## src/rtl/cpu_axi_pkg.sv

```systemverilog
// Shared AXI3 read-side constants and the read-arbiter state encoding.
package cpu_axi_pkg;

  localparam int AXI_ADDR_W = 32;
  localparam int AXI_DATA_W = 32;
  localparam int AXI_LEN_W  = 4;

  typedef enum logic [1:0] {
    ARB_IDLE = 2'd0,
    ARB_ADDR = 2'd1,
    ARB_DATA = 2'd2
  } arb_state_e;

endpackage

```

## src/rtl/axi_rd_grant.sv

```systemverilog
// Two-way read-request pick. AXI_RD_ARB_RR_EN selects round-robin tie-break;
// otherwise requester 1 (D-cache) wins every tie.
module axi_rd_grant (
  input  logic clk,
  input  logic rst,
  input  logic req0_i,
  input  logic req1_i,
  input  logic upd_i,
  input  logic upd_grant_i,
  output logic win_o
);

`ifdef AXI_RD_ARB_RR_EN
  localparam logic RR_EN = 1'b1;
`else
  localparam logic RR_EN = 1'b0;
`endif

  logic last_grant_q;
  logic last_grant_d;
  logic tie_pick_s;

  // last_grant is tracked in both modes; only round-robin consults it
  assign tie_pick_s = RR_EN ? ~last_grant_q : 1'b1;
  assign win_o      = req1_i & (~req0_i | tie_pick_s);

  // Record the requester whose burst just completed
  always_comb begin
    if (upd_i) begin
      last_grant_d = upd_grant_i;
    end else begin
      last_grant_d = last_grant_q;
    end
  end

  // Last-grant register
  always_ff @(posedge clk) begin
    if (rst) begin
      last_grant_q <= 1'b1;
    end else begin
      last_grant_q <= last_grant_d;
    end
  end

endmodule

```

## src/rtl/axi_read_arbiter.sv

```systemverilog
// Shares one AXI3 read port between I-cache (S0) and D-cache (S1) refills, one burst at a time.
// Define AXI_RD_ARB_RR_EN for round-robin tie-break (default: S1 wins ties).
module axi_read_arbiter
  import cpu_axi_pkg::*;
#(
  parameter int ADDR_W = AXI_ADDR_W,
  parameter int DATA_W = AXI_DATA_W,
  parameter int LEN_W  = AXI_LEN_W
) (
  input  logic              clk,
  input  logic              rst,
  input  logic [ADDR_W-1:0] S0_ARADDR,
  input  logic [LEN_W-1:0]  S0_ARLEN,
  input  logic              S0_ARVALID,
  output logic              S0_ARREADY,
  output logic [DATA_W-1:0] S0_RDATA,
  output logic              S0_RVALID,
  output logic              S0_RLAST,
  input  logic              S0_RREADY,
  input  logic [ADDR_W-1:0] S1_ARADDR,
  input  logic [LEN_W-1:0]  S1_ARLEN,
  input  logic              S1_ARVALID,
  output logic              S1_ARREADY,
  output logic [DATA_W-1:0] S1_RDATA,
  output logic              S1_RVALID,
  output logic              S1_RLAST,
  input  logic              S1_RREADY,
  output logic [ADDR_W-1:0] M_ARADDR,
  output logic [LEN_W-1:0]  M_ARLEN,
  output logic              M_ARVALID,
  input  logic              M_ARREADY,
  input  logic [DATA_W-1:0] M_RDATA,
  input  logic              M_RVALID,
  input  logic              M_RLAST,
  output logic              M_RREADY,
  output logic              busy,
  output logic              prot_err
);

  arb_state_e        state_q, state_d;
  logic              grant_q, grant_d;
  logic [ADDR_W-1:0] m_araddr_q, m_araddr_d;
  logic [LEN_W-1:0]  m_arlen_q, m_arlen_d;
  logic              m_arvalid_q, m_arvalid_d;
  logic [LEN_W-1:0]  beat_cnt_q, beat_cnt_d;
  logic              prot_err_q, prot_err_d;

  logic win_s;
  logic lg_upd_s;
  logic in_idle_s;
  logic in_data_s;
  logic beat_s;

  axi_rd_grant u_grant (
    .clk         (clk),
    .rst         (rst),
    .req0_i      (S0_ARVALID),
    .req1_i      (S1_ARVALID),
    .upd_i       (lg_upd_s),
    .upd_grant_i (grant_q),
    .win_o       (win_s)
  );

  assign in_idle_s = (state_q == ARB_IDLE);
  assign in_data_s = (state_q == ARB_DATA);

  assign S0_ARREADY = in_idle_s & S0_ARVALID & ~win_s;
  assign S1_ARREADY = in_idle_s & S1_ARVALID & win_s;

  // R channel is steered to the granted requester only while a burst is in DATA
  assign S0_RDATA  = M_RDATA;
  assign S1_RDATA  = M_RDATA;
  assign S0_RVALID = in_data_s & ~grant_q & M_RVALID;
  assign S1_RVALID = in_data_s & grant_q & M_RVALID;
  assign S0_RLAST  = in_data_s & ~grant_q & M_RLAST;
  assign S1_RLAST  = in_data_s & grant_q & M_RLAST;
  assign M_RREADY  = in_data_s & (grant_q ? S1_RREADY : S0_RREADY);
  assign beat_s    = M_RVALID & M_RREADY;

  assign M_ARADDR  = m_araddr_q;
  assign M_ARLEN   = m_arlen_q;
  assign M_ARVALID = m_arvalid_q;
  assign busy      = ~in_idle_s;
  assign prot_err  = prot_err_q;

  // Next-state, request latch and beat/RLAST consistency check
  always_comb begin
    state_d     = state_q;
    grant_d     = grant_q;
    m_araddr_d  = m_araddr_q;
    m_arlen_d   = m_arlen_q;
    m_arvalid_d = m_arvalid_q;
    beat_cnt_d  = beat_cnt_q;
    prot_err_d  = prot_err_q;
    lg_upd_s    = 1'b0;
    case (state_q)
      ARB_IDLE: begin
        if (S0_ARVALID | S1_ARVALID) begin
          grant_d     = win_s;
          m_araddr_d  = win_s ? S1_ARADDR : S0_ARADDR;
          m_arlen_d   = win_s ? S1_ARLEN : S0_ARLEN;
          m_arvalid_d = 1'b1;
          state_d     = ARB_ADDR;
        end else begin
          state_d = ARB_IDLE;
        end
      end
      ARB_ADDR: begin
        if (M_ARREADY) begin
          m_arvalid_d = 1'b0;
          beat_cnt_d  = '0;
          state_d     = ARB_DATA;
        end else begin
          state_d = ARB_ADDR;
        end
      end
      ARB_DATA: begin
        if (beat_s) begin
          beat_cnt_d = (beat_cnt_q == '1) ? beat_cnt_q : beat_cnt_q + LEN_W'(1);
          if (M_RLAST) begin
            if (beat_cnt_q != m_arlen_q) begin
              prot_err_d = 1'b1;
            end else begin
              prot_err_d = prot_err_q;
            end
            lg_upd_s = 1'b1;
            state_d  = ARB_IDLE;
          end else begin
            // Missing RLAST: flag it but keep forwarding until memory ends the burst
            if (beat_cnt_q == m_arlen_q) begin
              prot_err_d = 1'b1;
            end else begin
              prot_err_d = prot_err_q;
            end
            state_d = ARB_DATA;
          end
        end else begin
          state_d = ARB_DATA;
        end
      end
      default: begin
        state_d = ARB_IDLE;
      end
    endcase
  end

  // State and request registers
  always_ff @(posedge clk) begin
    if (rst) begin
      state_q     <= ARB_IDLE;
      grant_q     <= 1'b0;
      m_araddr_q  <= '0;
      m_arlen_q   <= '0;
      m_arvalid_q <= 1'b0;
      beat_cnt_q  <= '0;
      prot_err_q  <= 1'b0;
    end else begin
      state_q     <= state_d;
      grant_q     <= grant_d;
      m_araddr_q  <= m_araddr_d;
      m_arlen_q   <= m_arlen_d;
      m_arvalid_q <= m_arvalid_d;
      beat_cnt_q  <= beat_cnt_d;
      prot_err_q  <= prot_err_d;
    end
  end

endmodule

```

## config.mk

```make
export PLATFORM = asap7
export DESIGN_NAME = axi_read_arbiter
export DESIGN_NICKNAME = d
export VERILOG_FILES = /design/src/rtl/cpu_axi_pkg.sv /design/src/rtl/axi_rd_grant.sv /design/src/rtl/axi_read_arbiter.sv
export SDC_FILE = /design/constraint.sdc
export NUM_CORES = 1
export LEC_CHECK = 0
export BUFFER_PORTS_ARGS = -buffer_cell BUFx2_ASAP7_75t_R
export CAP_MARGIN = 10
export CORE_AREA = 1.5 1.5 11 11.2
export CORNER = TC
export CTS_CLUSTER_DIAMETER = 5
export DETAILED_ROUTE_END_ITERATION = 6
export DIE_AREA = 0 0 12.5 12.7
export PLACE_DENSITY_LB_ADDON = 0.12
export SLEW_MARGIN = 20
export SYNTH_ARGS = -nofsm -noshare
export SYNTH_HDL_FRONTEND = slang
export SYNTH_SLANG_ARGS = --single-unit
```

## constraint.sdc

```tcl
# times in ps, capacitances in fF
create_clock -name clk -period 525 [get_ports clk]
set_input_delay 105 -clock clk [delete_from_list [all_inputs] [get_ports clk]]
set_output_delay 105 -clock clk [all_outputs]
set_load 1 [all_outputs]
```

==> results of run 1 <==
[per-layer routing]
layer	vias up	GRT usage
M4	162	0.0329
M6	0	0.00121
M5	9	0.0460
M3	197	0.127
M1	1282	-
M2	1486	0.141
M7	-	0
[registers in the layout, summed over array words and instances (netlist names)]
name,flops
beat_cnt_q,4
M_ARVALID,1
M_ARADDR,32
prot_err,1
state_q,2
M_ARLEN,4
grant_q,1
[cells in the mapped netlist, drive strengths merged, types with 3 or more instances]
master  instances  area (um2)
BUF            85        6.55
XOR2            4       0.642
NOR2            3       0.262
AND2           42        3.73
NAND2          37        3.24
INV            51        2.25
OA31            4       0.875
AO21           38        3.32
OA21            5       0.510
AOI21           3       0.350
AND5            3       0.350
AO32            3       0.350
DFFHQN         45        13.1
OA211          37        4.32
OR3             3       0.262
AND3            6       0.525
[power groups by stage]
stage	clock network [mW]	logic, mW	registers [mW]
after floorplan	0	0.0758	0.131
after global placement	0	0.0903	0.133
after detailed placement	0	0.0910	0.133
after CTS	0.0470	0.0914	0.129
after global routing	0.0500	0.0960	0.130
final	0.0458	0.0902	0.129
[metrics by stage]
step,instances,power (mW),hold WS (ps)
floorplan,381,0.207,61.2
global placement,496,0.224,65.0
detailed placement,496,0.224,65.3
CTS,503,0.267,60.4
global route,503,0.276,59.0
finish,503,0.265,62.2
[logic make-up (layout without fill, tap and decap cells)]
logic type | Yosys count | in the layout | synth area share
and+or+nand+nor | 101 | 101 | 0.217
xor gates and xnor gates | 4 | 4 | 0.0151
buffers and inverters | 136 | 188 | 0.208
AOI/OAI and AO/OA | 95 | 95 | 0.251
DFF | 45 | 45 | 0.310
[final cells by class]
type | count | share of cell area
flip-flops and latches | 45 | 0.274
clock buffers | 7 | 0.0116
well taps | 70 | 0.0426
inverters | 51 | 0.0468
repair buffers | 130 | 0.199
multi-input cells | 200 | 0.426
[path summary, 6_finish.rpt]
kind / start / end / slack (ps) / depth (start not counted)
max: state_q[1] / S1_RVALID / 145 / 4
min reg2reg: beat_cnt_q[3] / beat_cnt_q[3] / 64 / 1
min: rst / beat_cnt_q[0] / 62 / 2
max reg2reg: state_q[0] / M_ARLEN[2] / 226 / 4
==> impl_metrics.json, run 1 <==
{
  "status": "complete, no violations",
  "pwr-share-seq": 0.487,
  "route.detailed.drc": 0,
  "grt_pass1_vias": 3051,
  "cts_sinks": 45,
  "p_int_mw": 0.184,
  "clk_latency_ps": 54,
  "seq_area_frac_synth": 0.310,
  "multi_input_area_um2": 20.4,
  "ys_async_sr_fraction": 0,
  "regArea_um2": 13.1,
  "drt-wirelength-per-cell_um": 1.84,
  "critPathRequiredTime_ps": 420,
  "swShare": 0.306,
  "dieArea_um2": 159,
  "drv_slew": 0,
  "setup_slack_ps": 145,
  "endpoint_kind": "output port",
  "num_io_pins": 223,
  "cpLargestDelayFamily": "flip-flops",
  "syn_nets": 494,
  "skew_ps": 4.46,
  "synth.ff_latch_count": 45,
  "setup_viol": 0,
  "wl_m4_um": 99,
  "fin_tns_setup_ps": 0,
  "postSynthCellCount": 381,
  "maxCapViolCount": 0,
  "start_kind": "flop",
  "post_cts_resized": 0,
  "placed_area_um2": 47.4,
  "m2_length_um": 344,
  "synth_flop_cell": "DFFHQNx1",
  "path_class": "reg -> out",
  "final-hold-violation-count": 0,
  "critPathSlowestCell": "DFFHQNx1",
  "cts-root-buf": "BUFx2",
  "fillers": 523,
  "worst_pin_slew_ps": 151,
  "drtAntennaViolNets": 0,
  "vias": 3136,
  "place_ws_ps": 173,
  "rsz0062_at_grt": "false",
  "coreArea_um2": 89.3,
  "drive_gt1_frac": 0.540,
  "layout_min_cycle_time_ps": 380,
  "diodes": 0,
  "first_iter_violations": 94,
  "post-cts-setup-buffer-count": 0,
  "worst_slew_margin_rel": 0.528,
  "worst-path-buf-inv": 2,
  "leakagePower_nw": 39.8,
  "path_max_fanout": 8,
  "grt_start_max_net_pins": 51,
  "syn_avg_cell_area_um2": 0.111,
  "cts_hold_buf": 0,
  "overflow": 0,
  "start_util": 0.474,
  "p_switching_mw": 0.0810,
  "viasPerCell": 6.23,
  "num_rows": 35,
  "design_area_um2": 47.9,
  "hpwl_um": 729,
  "drtPass1Iterations": 2,
  "ir_drop_uv": 1350,
  "combPwrFrac": 0.341,
  "cts_made_buffers": 5,
  "fmax_mhz": 2630,
  "final_common_cell": "BUFx2",
  "max_stage_delay_ps": 85,
  "die_width_um": 12.5,
  "synth_cell_types": 29,
  "portBuffers": 126,
  "grt_pass1_wl_um": 1450,
  "routed_wl_um": 924,
  "power_density_nw_per_um2": 5520,
  "pwr-share-clk": 0.173,
  "num-nets-final": 546,
  "die_y_um": 12.7,
  "gp_congestion": 0.532,
  "cts_tree": "done",
  "area_delta_synth_final_pct": 13.2,
  "grt_usage": 0.0703,
  "wl_m3_um": 388,
  "worstPathArrival_ps": 275,
  "htreeDepth": 2,
  "clock_path_buffers": 2,
  "path_cells": "INVx1 -> AND3x1 -> AND2x2 -> BUFx2",
  "final_util": 0.537,
  "clk_pin_slew_ps": 38,
  "syn_area_um2": 42.4,
  "synth_warnings": 1,
  "min_path_type": "in -> reg",
  "fin_crit_sh": 0.724,
  "mostFrequentLayoutCells": "132 x BUFx2, 50 x INVx1, 45 x DFFHQNx1"
}
Note: power is estimated with default switching activity, not from simulation.
==> run 2: changes to the inputs <==
--- a/config.mk
+++ b/config.mk
@@ -7,11 +7,11 @@
 export LEC_CHECK = 0
 export BUFFER_PORTS_ARGS = -buffer_cell BUFx2_ASAP7_75t_R
 export CAP_MARGIN = 10
-export CORE_AREA = 1.5 1.5 11 11.2
+export CORE_AREA = 1.5 1.5 11.5 11.7
 export CORNER = TC
 export CTS_CLUSTER_DIAMETER = 5
 export DETAILED_ROUTE_END_ITERATION = 6
-export DIE_AREA = 0 0 12.5 12.7
+export DIE_AREA = 0 0 13 13.2
 export PLACE_DENSITY_LB_ADDON = 0.12
 export SLEW_MARGIN = 20
 export SYNTH_ARGS = -nofsm -noshare
==> constraint.sdc (replaced) <==
# times in ps, capacitances in fF
create_clock -name clk -period 360 [get_ports clk]
set_input_delay 72 -clock clk [delete_from_list [all_inputs] [get_ports clk]]
set_output_delay 72 -clock clk [all_outputs]
set_load 1 [all_outputs]
==> impl_metrics.json, run 2 (synthesized netlist as in run 1, its figures left out) <==
{
  "final_common_cell": "BUFx2",
  "hold_depth": 2,
  "die_y_um": 13.2,
  "skew_ps": 5.15,
  "hpwl_um": 728,
  "grt_pass1_wl_um": 1430,
  "ir_drop_uv": 2220,
  "ff2ff_path_depth": 5,
  "grt_usage": 0.0633,
  "setup_viol": 0,
  "num_rows": 37,
  "cts_made_buffers": 5,
  "grt.busiest_layer": "M2",
  "design_area_um2": 48.2,
  "r2r_start": "state_q[0]",
  "htreeDepth": 2,
  "worst_slew_margin_rel": 0.605,
  "diodes": 0,
  "start_util": 0.427,
  "placed_area_um2": 47.6,
  "largest_reg_flops": 32,
  "final-hold-violation-count": 0,
  "start_kind": "flop",
  "die_width_um": 13,
  "critPathRequiredTime_ps": 288,
  "routed_wl_um": 923,
  "place_ws_ps": 80.9,
  "grt_use_m4": 0.0331,
  "post_cts_resized": 0,
  "vias": 3117,
  "fmax_mhz": 2900,
  "gp_congestion": 0.550,
  "clk_latency_ps": 56,
  "path_class": "reg -> out",
  "final_util": 0.486,
  "dp_cells": 501,
  "worst_pin_slew_ps": 126,
  "cts_sinks": 45,
  "maxCapViolCount": 0,
  "portBuffers": 126,
  "endpoint_kind": "output port",
  "path_max_fanout": 8,
  "drive_gt1_frac": 0.543,
  "cts_tree": "done",
  "cts-root-buf": "BUFx2",
  "r2r_end": "M_ARADDR[6]",
  "instances_no_fill": 509,
  "layout_min_cycle_time_ps": 345,
  "worstPathArrival_ps": 273,
  "whs_endpoint": "beat_cnt_q[0]",
  "status": "complete, no violations",
  "num-nets-final": 547,
  "fin_tns_setup_ps": 0,
  "drv_slew": 0,
  "first_iter_violations": 42,
  "fin_crit_sh": 0.958,
  "rsz0062_at_grt": "false",
  "cts_hold_buf": 0,
  "clk_pin_slew_ps": 42,
  "drt-wirelength-per-cell_um": 1.81,
  "worstHoldStart": "rst",
  "use_m3": 0.110,
  "mostFrequentLayoutCells": "132 x BUFx2, 50 x INVx1, 45 x DFFHQNx1",
  "area_delta_synth_final_pct": 13.8,
  "num_io_pins": 223,
  "drtAntennaViolNets": 0,
  "min_path_type": "in -> reg",
  "use_m2": 0.134,
  "power_density_nw_per_um2": 8090,
  "post-cts-setup-buffer-count": 0,
  "coreArea_um2": 99.3,
  "grt_pass1_vias": 2991,
  "rrSetupSlack_ps": 73,
  "setup_slack_ps": 15.0,
  "drtPass1Iterations": 3,
  "leakagePower_nw": 40.0,
  "viasPerCell": 6.12,
  "grt_start_max_net_pins": 43,
  "dieArea_um2": 172,
  "clock_path_buffers": 2,
  "route.detailed.drc": 0,
  "overflow": 0
}
[run 2: changes by cell type in the layout (fill, tap and decap cells not counted), sizes merged]
cell  before  now
INV       51   53
[run 2: worst max path at each step]
stage | start | to | slack, ps
final | state_q[1] | S0_RVALID | 15
after global routing | state_q[1] | S1_RVALID | 2
after CTS | state_q[1] | S1_RVALID | 15
after detailed placement | S1_ARVALID | M_ARADDR[16] | 81
after global placement | S1_ARVALID | M_ARADDR[14] | 84
after floorplan | S1_ARVALID | S0_ARREADY | 98
[run 2: metal layers]
| layer | wire length [um] | vias to the layer above |
|---|---|---|
| M7 | 0 | - |
| M6 | 2 | 0 |
| M1 | - | 1285 |
| M3 | 383 | 202 |
| M4 | 98 | 148 |
| M2 | 356 | 1467 |
| M5 | 82 | 15 |
[run 2: metrics by stage]
stage | total power, mW | hold WS, ps
2_1_floorplan | 0.302 | 61.2
3_3_place_gp | 0.327 | 65.1
3_5_place_dp | 0.327 | 65.0
4_1_cts | 0.394 | 26.6
5_1_grt | 0.405 | 25.2
6_report | 0.390 | 27.2
[run 2: where the power goes]
part | internal [mW] | switching (mW) | total, mW
Combinational | 0.0731 | 0.0586 | 0.132
Clock | 0.0200 | 0.0504 | 0.0703
Sequential | 0.173 | 0.0151 | 0.188
[run 2: worst max-delay path: stages, from the launching register on]
cell,delay (ps)
DFFHQNx1,85
INVx1,40
AND3x1,46
AND2x2,27
BUFx2,18
[run 2: cell type report]
class                      instances  area (um2)
timing repair buffer             131        9.62
sequential                        45        13.1
multi-input combinational        200        20.4
clock buffer                       6       0.437
inverter                          51        2.25
fill                             596        51.1
tap                               74        2.16
clock inverter                     2       0.175
==> run 3: changes to the inputs <==
==> constraint.sdc (replaced) <==
# times in ps, capacitances in fF
create_clock -name clk -period 360 [get_ports clk]
set_input_delay 54 -clock clk [delete_from_list [all_inputs] [get_ports clk]]
set_output_delay 54 -clock clk [all_outputs]
set_load 1 [all_outputs]
==> impl_metrics.json, run 3 (synthesized netlist as in run 1, its figures left out) <==
{
  "clk_pin_slew_ps": 41,
  "hold_depth": 2,
  "num_rows": 37,
  "skew_ps": 5.20,
  "rrSetupSlack_ps": 79,
  "critPathSlowestCell": "DFFHQNx1",
  "clock_path_buffers": 2,
  "area_delta_synth_final_pct": 14.0,
  "m2_length_um": 359,
  "holdWs_ps": 11.8,
  "swShare": 0.309,
  "cts-root-buf": "BUFx2",
  "maxCapViolCount": 0,
  "start_kind": "flop",
  "cts_hold_buf": 0,
  "first_iter_violations": 85,
  "critPathRequiredTime_ps": 306,
  "portBuffers": 126,
  "worstHoldStart": "rst",
  "grt_usage": 0.0644,
  "combPwrFrac": 0.339,
  "post-cts-setup-buffer-count": 0,
  "cts_sinks": 45,
  "die_width_um": 13,
  "drv_slew": 0,
  "die_y_um": 13.2,
  "coreArea_um2": 99.3,
  "path_max_fanout": 8,
  "dieArea_um2": 172,
  "pwr-share-clk": 0.179,
  "leakagePower_nw": 40.1,
  "status": "complete, no violations",
  "r2r_end": "M_ARADDR[8]",
  "num-nets-final": 547,
  "p_int_mw": 0.269,
  "layout_min_cycle_time_ps": 329,
  "wl_m3_um": 384,
  "viasPerCell": 6.18,
  "clk_latency_ps": 56,
  "cts_tree": "done",
  "final_common_cell": "BUFx2",
  "ir_drop_uv": 2390,
  "fin_crit_sh": 0.914,
  "cts_made_buffers": 5,
  "min_path_type": "in -> reg",
  "p_total_mw": 0.390,
  "fin_tns_setup_ps": 0,
  "cpLargestDelayFamily": "flip-flops",
  "post_cts_resized": 0,
  "drtPass1Iterations": 2,
  "start_util": 0.427,
  "path_cells": "INVx1 -> AND3x1 -> AND2x2 -> BUFx2",
  "grt_start_max_net_pins": 43,
  "num_io_pins": 223,
  "setup_viol": 0,
  "worst_pin_slew_ps": 136,
  "pwr-share-seq": 0.482,
  "whs_endpoint": "beat_cnt_q[0]",
  "endpoint_kind": "output port",
  "r2r_start": "state_q[0]",
  "drive_gt1_frac": 0.543,
  "ff2ff_path_depth": 5,
  "diodes": 0,
  "route.detailed.drc": 0,
  "path_class": "reg -> out",
  "worstPathArrival_ps": 275,
  "vias": 3147,
  "grt_pass1_wl_um": 1450,
  "path_depth": 4,
  "placed_area_um2": 47.6,
  "drt-wirelength-per-cell_um": 1.81,
  "power_density_nw_per_um2": 8080,
  "gp_congestion": 0.551,
  "fmax_mhz": 3040,
  "worst-path-buf-inv": 2,
  "design_area_um2": 48.3,
  "rsz0062_at_grt": "false",
  "largest_reg_flops": 32,
  "hpwl_um": 743,
  "wl_m4_um": 90,
  "htreeDepth": 2,
  "mostFrequentLayoutCells": "132 x BUFx2, 50 x INVx1, 45 x DFFHQNx1",
  "drtAntennaViolNets": 0,
  "worst_slew_margin_rel": 0.576,
  "grt_pass1_vias": 3029,
  "routed_wl_um": 921,
  "overflow": 0,
  "max_stage_delay_ps": 85,
  "final-hold-violation-count": 0,
  "p_switching_mw": 0.121
}
run 3: area by class of cell:
type                       instances  area (um2)
multi-input combinational        200        20.4
timing repair buffer             131        9.68
inverter                          51        2.25
fill                             585        51.0
sequential                        45        13.1
clock inverter                     1      0.0729
clock buffer                       7       0.554
tap                               74        2.16
run 3: worst max path at each step:
stage,startpoint,endpoint,slack (ps)
finish,state_q[1],S1_RVALID,31
global route,state_q[1],S1_RVALID,18
CTS,state_q[1],S1_RVALID,30
detailed placement,state_q[0],M_ARADDR[8],90
global placement,state_q[0],M_ARADDR[16],97
floorplan,S1_ARVALID,S0_ARREADY,134
run 3: stage by stage:
| step | worst slack [ps] | util | cells |
|---|---|---|---|
| after floorplan | 134 | - | 381 |
| after global placement | 96.7 | 0.480 | 501 |
| after detailed placement | 90.4 | 0.480 | 501 |
| after CTS | 30.4 | 0.486 | 509 |
| after global routing | 18.2 | 0.486 | 509 |
| final | 30.8 | 0.486 | 509 |
run 3: worst register-to-register path, stage delays in order, from the launching register on:
cell      delay, ps
DFFHQNx1         94
AND2x4           37
OAI21x1          14
BUFx3            51
NAND2x1          41
OA211x2          30
run 3: metal layers:
metal	GRT usage	part of all wire
M7	0	0
M4	0.0282	0.098
M6	0.00185	0.0022
M2	0.139	0.39
M3	0.111	0.42
M5	0.0402	0.090
run 3: power by group through the flow:
stage               logic (mW)  registers [mW]  clock network (mW)
finish                   0.132           0.188              0.0699
global route             0.141           0.189              0.0765
CTS                      0.134           0.188              0.0721
detailed placement       0.134           0.195                   0
global placement         0.132           0.195                   0
floorplan                0.110           0.191                   0
